This run uses the ASAP7 PDK with modified .lib files. The gates' delay, capacitance and power values were changed, so the results differ from those of the original ASAP7. The other PDK files (.lef, .gds, wire RC) are unchanged.

`src/rtl/sub_serial.sv`:
```
// sub_serial: bit-serial subtractor, Diff = A - B - Bin, LSB first, start/busy/done handshake.
// Latency: WIDTH+1 edges from the accepting edge to the end of the done pulse; one op per WIDTH+2 cycles.
// Backpressure: none; start is sampled only in IDLE and ignored (not queued) otherwise. Optional Ovf via SUB_OVF_EN.
module sub_serial #(
    parameter int WIDTH = 3
) (
    input  logic             clk,
    input  logic             rst_n,
    input  logic             start,
    input  logic [WIDTH-1:0] A,
    input  logic [WIDTH-1:0] B,
    input  logic             Bin,
    output logic             busy,
    output logic             done,
    output logic [WIDTH-1:0] Diff,
`ifdef SUB_OVF_EN
    output logic             Ovf,
`endif
    output logic             Bout
);

    localparam int CW = $clog2(WIDTH + 1);
    localparam logic [CW-1:0] LAST_BIT = CW'(WIDTH - 1);

    typedef enum logic [1:0] {
        IDLE  = 2'd0,
        SHIFT = 2'd1,
        DONE  = 2'd2
    } state_t;

    state_t           r_state;
    state_t           w_state_nxt;

    logic [WIDTH-1:0] r_a;
    logic [WIDTH-1:0] r_b;
    logic [WIDTH-1:0] r_res;
    logic [CW-1:0]    r_cnt;
    logic             r_br;
    logic [WIDTH-1:0] r_diff;
    logic             r_bout;

    logic             w_accept;
    logic             w_last;
    logic             w_a_bit;
    logic             w_b_bit;
    logic             w_d_bit;
    logic             w_br_nxt;
    logic [WIDTH-1:0] w_res_nxt;

    // Current operand bits always sit at the LSB of the shift registers.
    assign w_a_bit   = r_a[0];
    assign w_b_bit   = r_b[0];
    assign w_d_bit   = w_a_bit ^ w_b_bit ^ r_br;
    assign w_br_nxt  = (~w_a_bit & w_b_bit) | (~(w_a_bit ^ w_b_bit) & r_br);
    // Difference bits enter from the MSB end so the LSB lands at bit 0 after WIDTH shifts.
    assign w_res_nxt = {w_d_bit, r_res[WIDTH-1:1]};

    assign w_accept  = (r_state == IDLE) && start;
    assign w_last    = (r_state == SHIFT) && (r_cnt == LAST_BIT);

    // State register; reset wins over a simultaneous start.
    always_ff @(posedge clk) begin
        if (!rst_n) begin
            r_state <= IDLE;
        end else begin
            r_state <= w_state_nxt;
        end
    end

    // Next-state decode.
    always_comb begin
        w_state_nxt = r_state;
        case (r_state)
            IDLE:    if (start) w_state_nxt = SHIFT;
            SHIFT:   if (r_cnt == LAST_BIT) w_state_nxt = DONE;
            DONE:    w_state_nxt = IDLE;
            default: w_state_nxt = IDLE;
        endcase
    end

    // Operand capture and per-bit shift datapath.
    always_ff @(posedge clk) begin
        if (!rst_n) begin
            r_a   <= '0;
            r_b   <= '0;
            r_res <= '0;
            r_cnt <= '0;
            r_br  <= 1'b0;
        end else if (w_accept) begin
            r_a   <= A;
            r_b   <= B;
            r_res <= '0;
            r_cnt <= '0;
            r_br  <= Bin;
        end else if (r_state == SHIFT) begin
            r_a   <= r_a >> 1;
            r_b   <= r_b >> 1;
            r_res <= w_res_nxt;
            r_cnt <= r_cnt + 1'b1;
            r_br  <= w_br_nxt;
        end
    end

    // Result registers load only on the edge that processes the MSB, then hold.
    always_ff @(posedge clk) begin
        if (!rst_n) begin
            r_diff <= '0;
            r_bout <= 1'b0;
        end else if (w_last) begin
            r_diff <= w_res_nxt;
            r_bout <= w_br_nxt;
        end
    end

`ifdef SUB_OVF_EN
    logic r_ovf;

    // Signed overflow: borrow into the MSB differs from the borrow out of it.
    always_ff @(posedge clk) begin
        if (!rst_n) begin
            r_ovf <= 1'b0;
        end else if (w_last) begin
            r_ovf <= r_br ^ w_br_nxt;
        end
    end

    assign Ovf = r_ovf;
`endif

    assign busy = (r_state == SHIFT);
    assign done = (r_state == DONE);
    assign Diff = r_diff;
    assign Bout = r_bout;

endmodule

```
`config.mk`:
```
export PLATFORM = asap7
export DESIGN_NAME = sub_serial
export DESIGN_NICKNAME = d
export VERILOG_FILES = /design/src/rtl/sub_serial.sv
export SDC_FILE = /design/constraint.sdc
export NUM_CORES = 1
export LEC_CHECK = 0
export BC_NLDM_LIB_FILES = /design/modified/asap7sc7p5t_AO_RVT_FF_nldm_211120.lib /design/modified/asap7sc7p5t_INVBUF_RVT_FF_nldm_220122.lib /design/modified/asap7sc7p5t_OA_RVT_FF_nldm_211120.lib /design/modified/asap7sc7p5t_SIMPLE_RVT_FF_nldm_211120.lib /design/modified/asap7sc7p5t_SEQ_RVT_FF_nldm_220123.lib
export BUFFER_PORTS_ARGS = -buffer_cell BUFx2_ASAP7_75t_R
export CAP_MARGIN = 10
export CORE_UTILIZATION = 54
export CORNER = BC
export CTS_BUF_LIST = BUFx2_ASAP7_75t_R BUFx4_ASAP7_75t_R BUFx8_ASAP7_75t_R
export CTS_CLUSTER_DIAMETER = 15
export DETAILED_ROUTE_END_ITERATION = 7
export GPL_TIMING_DRIVEN = 0
export HOLD_SLACK_MARGIN = 12.0
export PLACE_DENSITY = 0.86
export SKIP_CTS_REPAIR_TIMING = 1
export SYNTH_ARGS = -nofsm -noshare
export SYNTH_HDL_FRONTEND = slang
export SYNTH_SLANG_ARGS = --single-unit
```
`constraint.sdc`:
```
# times in ps, capacitances in fF
create_clock -name clk -period 226 [get_ports clk]
set_input_delay 45.2 -clock clk [delete_from_list [all_inputs] [get_ports clk]]
set_output_delay 45.2 -clock clk [all_outputs]
set_load 0.5 [all_outputs]
```
`asap7_excerpts/config.mk`:
```
# Excerpt of asap7/config.mk
# A value set with ?= is a default, which the design's own settings replace.
export DONT_USE_CELLS          = *x1p*_ASAP7* *xp*_ASAP7*
export DONT_USE_CELLS          += SDF* ICG*
export PLACE_DENSITY ?= 0.60
export MIN_ROUTING_LAYER       ?= M2
export MIN_CLK_ROUTING_LAYER   ?= M4
export MAX_ROUTING_LAYER       ?= M7
```
`asap7_excerpts/tech.lef`:
```
# Excerpt of asap7/lef/asap7_tech_1x_201209.lef
LAYER M1
  TYPE ROUTING ;
  DIRECTION VERTICAL ;
  PITCH 0.036 ;
  WIDTH 0.018 ;
END M1
LAYER M2
  TYPE ROUTING ;
  DIRECTION HORIZONTAL ;
  WIDTH 0.018 ;
  PITCH 0.045 0.036 ;
END M2
LAYER M3
  TYPE ROUTING ;
  DIRECTION VERTICAL ;
  PITCH 0.036 ;
  WIDTH 0.018 ;
END M3
LAYER M4
  TYPE ROUTING ;
  DIRECTION HORIZONTAL ;
  PITCH 0.048 ;
  WIDTH 0.024 ;
END M4
LAYER M5
  TYPE ROUTING ;
  DIRECTION VERTICAL ;
  PITCH 0.048 ;
  WIDTH 0.024 ;
END M5
LAYER M6
  TYPE ROUTING ;
  DIRECTION HORIZONTAL ;
  PITCH 0.064 ;
  WIDTH 0.032 ;
END M6
LAYER M7
  TYPE ROUTING ;
  DIRECTION VERTICAL ;
  PITCH 0.064 ;
  WIDTH 0.032 ;
  TYPE ROUTING ;
  DIRECTION VERTICAL ;
END M7
# Excerpt of asap7/lef/asap7sc7p5t_28_R_1x_220121a.lef
SITE asap7sc7p5t
  CLASS CORE ;
  SIZE 0.054 BY 0.270 ;
END asap7sc7p5t
```
`asap7_excerpts/setRC.tcl`:
```
# Excerpt of asap7/setRC.tcl
# Resistance in kohm and capacitance in fF, per um of wire. Final timing uses extracted values instead.
set_layer_rc -layer M2 -resistance 4.62311E-02 -capacitance 1.84542E-01
set_layer_rc -layer M3 -resistance 3.63251E-02 -capacitance 1.53955E-01
set_layer_rc -layer M4 -resistance 2.03083E-02 -capacitance 1.89434E-01
set_layer_rc -layer M5 -resistance 1.93005E-02 -capacitance 1.71593E-01
set_layer_rc -layer M6 -resistance 1.18619E-02 -capacitance 1.76146E-01
set_layer_rc -layer M7 -resistance 1.25311E-02 -capacitance 1.47030E-01
set_wire_rc -signal -resistance 3.23151E-02 -capacitance 1.73323E-01
set_wire_rc -clock -resistance 5.13971E-02 -capacitance 1.44549E-01
```
`asap7_excerpts/modified/cells.lib`:
```
/* Modified .lib (not the original ASAP7 values) */
/* An excerpt, not the whole library; the values are the modified ones that the flow read. Cells:
   for some kinds of gate, the type with the most total area after synthesis. Some cells of the
   worst setup path after layout are included. Some of that path's arcs have their delay table, with
   only the index points near the path's slews and loads. The other tables are samples, cut to their
   first index points. Units and nominal conditions, the same in each file, are given once.
   Everything else is left out. */
/* /design/modified/asap7sc7p5t_AO_RVT_FF_nldm_211120.lib (modified) */
library (asap7sc7p5t_AO_RVT_FF_nldm_211120) {
  delay_model : table_lookup;
  capacitive_load_unit (1,ff);
  leakage_power_unit : "1pW";
  time_unit : "1ps";
  voltage_unit : "1V";
  nom_voltage : 0.77;
  lu_table_template (delay_template_7x7_x1) {
    variable_1 : input_net_transition;
    variable_2 : total_output_net_capacitance;
  }
  cell (AO32x1_ASAP7_75t_R) {
    area : 0.11664;
    leakage_power () {
      value : 80.2388;
    }
    pin (Y) {
      direction : output;
      function : "(A1 * A2 * A3) + (B1 * B2)";
      max_capacitance : 46.08;
      timing () {
        related_pin : "A1";
        timing_sense : positive_unate;
        timing_type : combinational;
        cell_rise (delay_template_7x7_x1) {
          index_1 ("5, 10, 20");
          index_2 ("0.72, 1.44, 2.88");
          values ( \
            "18.925, 21.9452, 27.0901", \
            "20.4531, 23.4667, 28.6205", \
            "23.5253, 26.5337, 31.6956" \
          );
        }
      }
    }
    pin (A1) {
      direction : input;
      capacitance : 0.489221;
    }
    pin (A2) {
      direction : input;
      capacitance : 0.413369;
    }
    pin (A3) {
      direction : input;
      capacitance : 0.455354;
    }
    pin (B1) {
      direction : input;
      capacitance : 0.4276;
    }
    pin (B2) {
      direction : input;
      capacitance : 0.389918;
    }
  }
}
/* /design/modified/asap7sc7p5t_INVBUF_RVT_FF_nldm_220122.lib (modified) */
library (asap7sc7p5t_INVBUF_RVT_FF_nldm_211120) {
  lu_table_template (delay_template_7x7_x1) {
    variable_1 : input_net_transition;
    variable_2 : total_output_net_capacitance;
  }
  cell (BUFx2_ASAP7_75t_R) {
    area : 0.0729;
    pin (Y) {
      direction : output;
      function : "A";
      max_capacitance : 92.16;
      timing () {
        related_pin : "A";
        timing_sense : positive_unate;
        timing_type : combinational;
        cell_fall (delay_template_7x7_x1) {
          index_1 ("10, 20");
          index_2 ("1.44, 2.88");
          values ( \
            "9.62112, 11.0369", \
            "11.6215, 13.0428" \
          );
        }
      }
    }
    pin (A) {
      direction : input;
      capacitance : 0.727073;
    }
  }
  cell (BUFx3_ASAP7_75t_R) {
    area : 0.08748;
    leakage_power () {
      value : 101.763;
    }
    pin (Y) {
      direction : output;
      function : "A";
      max_capacitance : 92.16;
    }
    pin (A) {
      direction : input;
      capacitance : 0.873826;
    }
  }
  cell (INVx1_ASAP7_75t_R) {
    area : 0.04374;
    leakage_power () {
      value : 15.9819;
    }
    pin (Y) {
      direction : output;
      function : "!A";
      max_capacitance : 46.08;
    }
    pin (A) {
      direction : input;
      capacitance : 0.704227;
    }
  }
  cell (INVx2_ASAP7_75t_R) {
    area : 0.05832;
    pin (Y) {
      direction : output;
      function : "!A";
      max_capacitance : 92.16;
      timing () {
        related_pin : "A";
        timing_sense : negative_unate;
        timing_type : combinational;
        cell_fall (delay_template_7x7_x1) {
          index_1 ("40, 80");
          index_2 ("2.88, 5.76");
          values ( \
            "12.1227, 17.6413", \
            "15.3112, 22.6459" \
          );
        }
      }
    }
    pin (A) {
      direction : input;
      capacitance : 1.36006;
    }
  }
  cell (INVx4_ASAP7_75t_R) {
    area : 0.08748;
    pin (Y) {
      direction : output;
      function : "!A";
      max_capacitance : 184.32;
      timing () {
        related_pin : "A";
        timing_sense : negative_unate;
        timing_type : combinational;
        cell_fall (delay_template_7x7_x1) {
          index_1 ("10, 20, 40");
          index_2 ("2.88, 5.76, 11.52");
          values ( \
            "5.4463, 7.5174, 10.8388", \
            "6.8449, 9.5466, 13.7087", \
            "8.56458, 12.2144, 17.7688" \
          );
        }
      }
    }
    pin (A) {
      direction : input;
      capacitance : 2.6711;
    }
  }
}
/* /design/modified/asap7sc7p5t_OA_RVT_FF_nldm_211120.lib (modified) */
library (asap7sc7p5t_OA_RVT_FF_nldm_211120) {
  lu_table_template (delay_template_7x7_x1) {
    variable_1 : input_net_transition;
    variable_2 : total_output_net_capacitance;
  }
  power_lut_template (power_template_7x7_x1) {
    variable_1 : input_transition_time;
    variable_2 : total_output_net_capacitance;
  }
  cell (OA21x2_ASAP7_75t_R) {
    area : 0.10206;
    leakage_power () {
      value : 67.484;
    }
    pin (Y) {
      direction : output;
      function : "(A1 * B) + (A2 * B)";
      max_capacitance : 92.16;
      timing () {
        related_pin : "A1";
        timing_sense : positive_unate;
        timing_type : combinational;
        cell_rise (delay_template_7x7_x1) {
          index_1 ("5, 10");
          index_2 ("1.44, 2.88, 5.76");
          values ( \
            "15.6223, 18.15, 22.4796", \
            "17.0821, 19.6103, 23.9366" \
          );
        }
      }
      internal_power () {
        related_pin : "B";
        when : "(!A1 * A2)";
        rise_power (power_template_7x7_x1) {
          index_1 ("5, 10, 20");
          index_2 ("1.44, 2.88");
          values ( \
            "0.163614, 0.171186", \
            "0.159168, 0.166237", \
            "0.155584, 0.160643" \
          );
        }
      }
    }
    pin (A1) {
      direction : input;
      capacitance : 0.531787;
    }
    pin (A2) {
      direction : input;
      capacitance : 0.557701;
    }
    pin (B) {
      direction : input;
      capacitance : 0.547236;
    }
  }
}
/* /design/modified/asap7sc7p5t_SIMPLE_RVT_FF_nldm_211120.lib (modified) */
library (asap7sc7p5t_SIMPLE_RVT_FF_nldm_250407) {
  lu_table_template (delay_template_7x7) {
    variable_1 : input_net_transition;
    variable_2 : total_output_net_capacitance;
  }
  power_lut_template (power_template_7x7) {
    variable_1 : input_transition_time;
    variable_2 : total_output_net_capacitance;
  }
  cell (AND2x2_ASAP7_75t_R) {
    area : 0.08748;
    cell_leakage_power : 90.4756;
    leakage_power () {
      value : 90.4756;
    }
    pin (Y) {
      direction : output;
      function : "(A * B)";
      max_capacitance : 92.16;
      timing () {
        related_pin : "A";
        timing_sense : positive_unate;
        timing_type : combinational;
        cell_rise (delay_template_7x7) {
          index_1 ("5, 10, 20");
          index_2 ("1.44, 2.88");
          values ( \
            "16.2724, 19.0587", \
            "17.3585, 20.1422", \
            "19.2969, 22.0953" \
          );
        }
      }
      internal_power () {
        related_pin : "B";
        rise_power (power_template_7x7) {
          index_1 ("5, 10, 20");
          index_2 ("1.44, 2.88");
          values ( \
            "0.363809, 0.375958", \
            "0.358307, 0.368927", \
            "0.351384, 0.357953" \
          );
        }
      }
    }
    pin (A) {
      direction : input;
      capacitance : 0.610769;
    }
    pin (B) {
      direction : input;
      capacitance : 0.623172;
    }
  }
  cell (FAx1_ASAP7_75t_R) {
    area : 0.20412;
    cell_leakage_power : 119.253;
    leakage_power () {
      value : 119.253;
    }
    pin (CON) {
      direction : output;
      function : "(!A * !B) + (!A * !CI) + (!B * !CI)";
      max_capacitance : 46.08;
      timing () {
        related_pin : "A";
        timing_sense : negative_unate;
        timing_type : combinational;
        cell_rise (delay_template_7x7) {
          index_1 ("5, 10, 20");
          index_2 ("0.72, 1.44, 2.88");
          values ( \
            "9.55135, 12.1217, 17.2058", \
            "10.4723, 13.0512, 18.1505", \
            "12.1569, 14.7357, 19.8478" \
          );
        }
      }
    }
    pin (SN) {
      direction : output;
      function : "(A * B * !CI) + (A * !B * CI) + (!A * B * CI) + (!A * !B * !CI)";
      max_capacitance : 46.08;
    }
    pin (A) {
      direction : input;
      capacitance : 2.41107;
    }
    pin (B) {
      direction : input;
      capacitance : 2.64554;
    }
    pin (CI) {
      direction : input;
      capacitance : 1.94852;
    }
  }
  cell (NAND2x1_ASAP7_75t_R) {
    area : 0.08748;
    cell_leakage_power : 40.8928;
    leakage_power () {
      value : 40.8928;
    }
    pin (Y) {
      direction : output;
      function : "(!A) + (!B)";
      max_capacitance : 46.08;
    }
    pin (A) {
      direction : input;
      capacitance : 1.02503;
    }
    pin (B) {
      direction : input;
      capacitance : 1.02652;
    }
  }
  cell (NAND2x2_ASAP7_75t_R) {
    area : 0.1458;
    pin (Y) {
      direction : output;
      function : "(!A) + (!B)";
      max_capacitance : 92.16;
      timing () {
        related_pin : "B";
        timing_sense : negative_unate;
        timing_type : combinational;
        cell_rise (delay_template_7x7) {
          index_1 ("20, 40");
          index_2 ("2.88, 5.76");
          values ( \
            "13.613, 18.2889", \
            "17.9582, 24.0957" \
          );
        }
      }
    }
    pin (A) {
      direction : input;
      capacitance : 1.99414;
    }
    pin (B) {
      direction : input;
      capacitance : 2.11067;
    }
  }
  cell (NOR2x1_ASAP7_75t_R) {
    area : 0.08748;
    cell_leakage_power : 23.8539;
    leakage_power () {
      value : 23.8539;
    }
    pin (Y) {
      direction : output;
      function : "(!A * !B)";
      max_capacitance : 46.08;
      timing () {
        related_pin : "A";
        timing_sense : negative_unate;
        timing_type : combinational;
        cell_rise (delay_template_7x7) {
          index_1 ("5, 10");
          index_2 ("0.72, 1.44, 2.88");
          values ( \
            "5.49154, 7.02048, 10.0109", \
            "6.47794, 8.05568, 11.061" \
          );
        }
      }
    }
    pin (A) {
      direction : input;
      capacitance : 1.01318;
    }
    pin (B) {
      direction : input;
      capacitance : 1.0269;
    }
  }
  cell (OR3x1_ASAP7_75t_R) {
    area : 0.08748;
    cell_leakage_power : 59.7015;
    leakage_power () {
      value : 59.7015;
    }
    pin (Y) {
      direction : output;
      function : "(A) + (B) + (C)";
      max_capacitance : 46.08;
      timing () {
        related_pin : "A";
        timing_sense : positive_unate;
        timing_type : combinational;
        cell_rise (delay_template_7x7) {
          index_1 ("5, 10, 20");
          index_2 ("0.72, 1.44");
          values ( \
            "10.4848, 12.6694", \
            "11.9618, 14.1492", \
            "13.9793, 16.1981" \
          );
        }
      }
    }
    pin (A) {
      direction : input;
      capacitance : 0.647158;
    }
    pin (B) {
      direction : input;
      capacitance : 0.607055;
    }
    pin (C) {
      direction : input;
      capacitance : 0.639805;
    }
  }
  cell (XNOR2x2_ASAP7_75t_R) {
    area : 0.16038;
    cell_leakage_power : 77.1825;
    leakage_power () {
      value : 77.1825;
    }
    pin (Y) {
      direction : output;
      function : "(A * B) + (!A * !B)";
      max_capacitance : 92.16;
      timing () {
        related_pin : "A";
        timing_sense : non_unate;
        timing_type : combinational;
        cell_rise (delay_template_7x7) {
          index_1 ("5, 10, 20");
          index_2 ("1.44, 2.88");
          values ( \
            "19.0765, 21.1625", \
            "20.1394, 22.2304", \
            "21.9999, 24.0882" \
          );
        }
      }
    }
    pin (A) {
      direction : input;
      capacitance : 1.37444;
    }
    pin (B) {
      direction : input;
      capacitance : 1.28821;
    }
  }
}
/* /design/modified/asap7sc7p5t_SEQ_RVT_FF_nldm_220123.lib (modified) */
library (asap7sc7p5t_SEQ_RVT_FF_nldm_220123) {
  lu_table_template (delay_template_7x7) {
    variable_1 : input_net_transition;
    variable_2 : total_output_net_capacitance;
  }
  power_lut_template (passive_power_template_7x1) {
    variable_1 : input_transition_time;
  }
  cell (DFFHQNx1_ASAP7_75t_R) {
    area : 0.2916;
    leakage_power () {
      value : 106.996;
    }
    pin (QN) {
      direction : output;
      function : "IQN";
      max_capacitance : 46.08;
      timing () {
        related_pin : "CLK";
        timing_sense : non_unate;
        timing_type : rising_edge;
        cell_rise (delay_template_7x7) {
          index_1 ("10, 20");
          index_2 ("5.76, 11.52, 23.04");
          values ( \
            "47.3563, 61.5708, 88.6222", \
            "49.652, 63.8538, 90.9135" \
          );
        }
      }
    }
    pin (CLK) {
      direction : input;
      capacitance : 0.52723;
      internal_power () {
        when : "(!D * !QN)";
        fall_power (passive_power_template_7x1) {
          index_1 ("5, 10");
          values ( \
            "0.678842, 0.673363" \
          );
        }
      }
    }
    pin (D) {
      direction : input;
      capacitance : 0.627563;
    }
    ff (IQN,IQNN) {
      clocked_on : "CLK";
      next_state : "!D";
    }
  }
}
```
(results with the modified .lib)
; ---- Use of the excerpt's cells after synthesis
[synth_cells_by_type]
columns = cell, count, area_um2
row1 = DFFHQNx1, 17, 4.957
row2 = OA21x2, 8, 0.816
row3 = AND2x2, 8, 0.700
row4 = INVx1, 15, 0.656
row5 = AO32x1, 5, 0.583
row6 = BUFx3, 5, 0.437
row7 = NAND2x1, 5, 0.437
row8 = NOR2x1, 5, 0.437
row9 = OR3x1, 4, 0.350
row10 = XNOR2x2, 2, 0.321
row11 = BUFx2, 3, 0.219
row12 = FAx1, 1, 0.204
row13 = INVx4, 2, 0.175
row14 = NAND2x2, 1, 0.146
row15 = INVx2, 1, 0.058
row16 = other types (5), 13, 1.443
row17 = total, 95, 11.941

; ---- Slew, load and delay along the final worst setup path
; Loads are pin plus wire capacitance. Wire resistance can move a delay away from a plain table lookup.
[layout_launch]
path_type = register to output
launch_clock_arrival_ps = 21.4
[layout_path_arcs]
columns = cell, arc, edges, wire_delay_in_ps, input_slew_ps, load_cap_fF, arc_delay_ps, t_out_ps
row1 = DFFHQNx1, CLK -> QN, rise -> rise, 0.0, 15.0, 8.05, 53.9, 75.2
row2 = INVx2, A -> Y, rise -> fall, 0.5, 50.7, 4.93, 16.9, 92.6
row3 = NAND2x2, B -> Y, fall -> rise, 0.6, 23.7, 4.24, 16.6, 109.9
row4 = INVx4, A -> Y, rise -> fall, 0.2, 28.8, 5.62, 10.2, 120.4
row5 = BUFx2, A -> Y, fall -> fall, 0.9, 13.9, 0.60, 9.6, 130.8
[layout_path_end]
t_arrival_ps = 130.9
t_required_ps = 180.8
slack_ps = 49.9

(results with the modified .lib)
==> out/qor.csv <==
metric;value;unit
p_int;149.9;uW
io_buffers;15;
crit_required;181;ps
grt_setup_unrepaired;false;
r2r-start;r_state[1];
timing.final.ws_setup;49.90;ps
fillers;125;
async_flop_share;0;
synthDistinctLibCells;20;
syn_avg_cell_area;0.1257;sq um
max_stage_delay;54;ps
max_cap_violations;0;
diodes;0;
arrival;131;ps
place_worst_setup_slack;68.08;ps
netlist_top_cells_count;17 x DFFHQNx1, 15 x INVx1, 8 x AND2x2, 8 x OA21x2, 6 x OA211x2;
ys_ff_latch;17;
skew;1.979;ps
critPathCaptureType;output port;
ios;16;
final.min_clock_period;176.1;ps
cts_sinks;17;
clockRootBuffer;BUFx2;
pwr-share-seq;0.555;
combinationalPowerShare;0.171;
synth_ff_type;DFFHQNx1;
p_total;211.9;uW
cp_max_fo;9;
wl_m2;71;um
synth_top_area_cell;DFFHQNx1;
die_w;6.702;um
synth_top_cell_area_share;0.4151;
core;21.32;sq um
cts_buffers;3;
drc;0;
clkLatencyLatePin;22;ps
worst_slew_pin_slew;58.63;ps
rows;17;
grt_max_degree;11;
wl_m4;17;um
finalSetupTns;0;ps
timing.rr.end;Bout;
die_area;44.92;sq um
clk_path_buf_depth;2;
swShare;0.2925;
syn_inst;95;
hp-start;rst_n;
ys_seq_area_frac;0.4151;
vias;795;
hpwl;147.1;um
net-switching-power;61.98;uW
start_util;0.5602;
firstDrtPassIters;3;
drive_gt1_frac;0.4912;
gp_congestion;0.4845;
ant_nets;0;
pwr-share-clk;0.273;
startpoint_type;flip-flop;
maxSlewViolCount;0;
final_hold_viol_count;0;
wl_m3;91;um
synth_area_leaders;DFFHQNx1 42%, OA21x2 6.8%, AND2x2 5.9%;
cts_tree;done;
wire_per_inst;1.284;um
rrSetupSlack;69;ps
hold_path_class;in -> reg;
syn-num-nets;106;
via_per_inst;5.372;
drt-initial-drc-count;4;
grt_use_total;0.06132;
slew_headroom;0.8168;
rr_worst_depth;6;
status;finished clean;
yosysWarnings;1;
period_share;0.7792;
fp.dieH;6.702;um
cp_cell_sequence;INVx2 > NAND2x2 > INVx4 > BUFx2;
htreeDepth;1;
grt_pass1_vias;844;
fin_util;0.6710;
min_path_cells;3;
routed_wl;190;um
clk_pin_slew;15;ps
grt_pass1_wl;338;um
setup.worst_path.class;reg -> out;
finalSetupViolations;0;
fmax;5679;MHz
nets;126;
crit_slowest_cell;DFFHQNx1;
area_growth_syn_to_layout;19.78;%
power_density;14810;nW/um^2
synth_most_common_cell;DFFHQNx1;
vdd.ir_drop.worst;5115;uV
grt_overflow;0;
leakagePower;0.006608;uW
synth_area;11.94;sq um
min_to;r_state[1];
## area by class of cell
type / instances / area (sq um) / share of cell area
Multi-Input combinational cell: 52 / 5.438 / 0.3802
Sequential cell: 17 / 4.957 / 0.3466
Timing Repair Buffer: 15 / 1.094 / 0.07645
Tap cell: 34 / 0.9914 / 0.06932
Inverter: 18 / 0.8894 / 0.06218
Buffer: 8 / 0.6561 / 0.04587
Clock buffer: 3 / 0.2187 / 0.01529
Clock inverter: 1 / 0.05832 / 0.004077
## kinds of logic (layout without fill, tap and decap cells)
| logic type | Yosys count | in the layout | synth area share |
|---|---|---|---|
| AOI/OAI and AO/OA | 21 | 21 | 0.1905 |
| xor gates and xnor gates | 2 | 2 | 0.02686 |
| adders and majority gates | 1 | 1 | 0.01709 |
| buffers and inverters | 26 | 45 | 0.1294 |
| DFF | 17 | 17 | 0.4151 |
| and+or+nand+nor | 28 | 28 | 0.2210 |
## sequential cells by signal, summed over array words and instances, names as in the netlist
signal / count
Bout: 1
Diff: 3
r_a: 3
r_b: 3
r_br: 1
r_cnt: 2
r_res: 2
r_state: 2
## power by group through the flow
stage,sequential (uW),clock (uW),combinational [uW]
after detailed placement,121,0,36.3
after floorplan,121,0,28.7
after global placement,121,0,35.9
final,118,57.9,36.3
after CTS,118,58.8,36.5
after global routing,118,61.9,38.5
## critical path, delay by kind of cell, from the launching register on
family                 cells  cell delay, ps
buffers and inverters      3              37
flip-flops                 1              54
AND/OR/NAND/NOR            1              17
## how the worst max path moves through the flow
stage / startpoint / to / slack (ps) / cells past startpoint
2_1_floorplan: r_state[1] / Diff[2] / 76 / 6
3_3_place_gp: r_state[1] / Diff[2] / 71 / 6
3_5_place_dp: r_state[1] / Diff[1] / 68 / 6
4_1_cts: r_state[0] / busy / 51 / 4
5_1_grt: r_state[0] / busy / 45 / 4
6_report: r_state[0] / busy / 50 / 4
## stage by stage
stage | area, sq um | hold slack [ps] | std cells
6_report | 14.30 | 36.16 | 148
5_1_grt | 14.30 | 36.32 | 148
4_1_cts | 14.30 | 36.50 | 148
3_5_place_dp | 14.03 | 46.36 | 144
3_3_place_gp | 14.03 | 46.08 | 144
2_1_floorplan | 11.94 | 44.75 | 95
## cell usage in the layout, fill, tap and decap left out, types with 3 or more instances in the layout
| master | instances |
|---|---|
| OR3x1 | 4 |
| INVx1 | 15 |
| NAND2x1 | 5 |
| DFFHQNx1 | 17 |
| AND2x2 | 8 |
| BUFx3 | 5 |
| OA211x2 | 6 |
| AND3x1 | 3 |
| BUFx2 | 21 |
| OA21x2 | 8 |
| NOR2x1 | 5 |
| AO32x1 | 5 |
## routing by layer
metal	up-vias	track usage	part of all wire
M4	10	0.02332	0.089
M3	38	0.1203	0.48
M7	-	0	0
M1	341	-	-
M6	0	0	0
M5	0	0.03085	0.047
M2	406	0.1273	0.37
(Power assumes the default switching activity.)
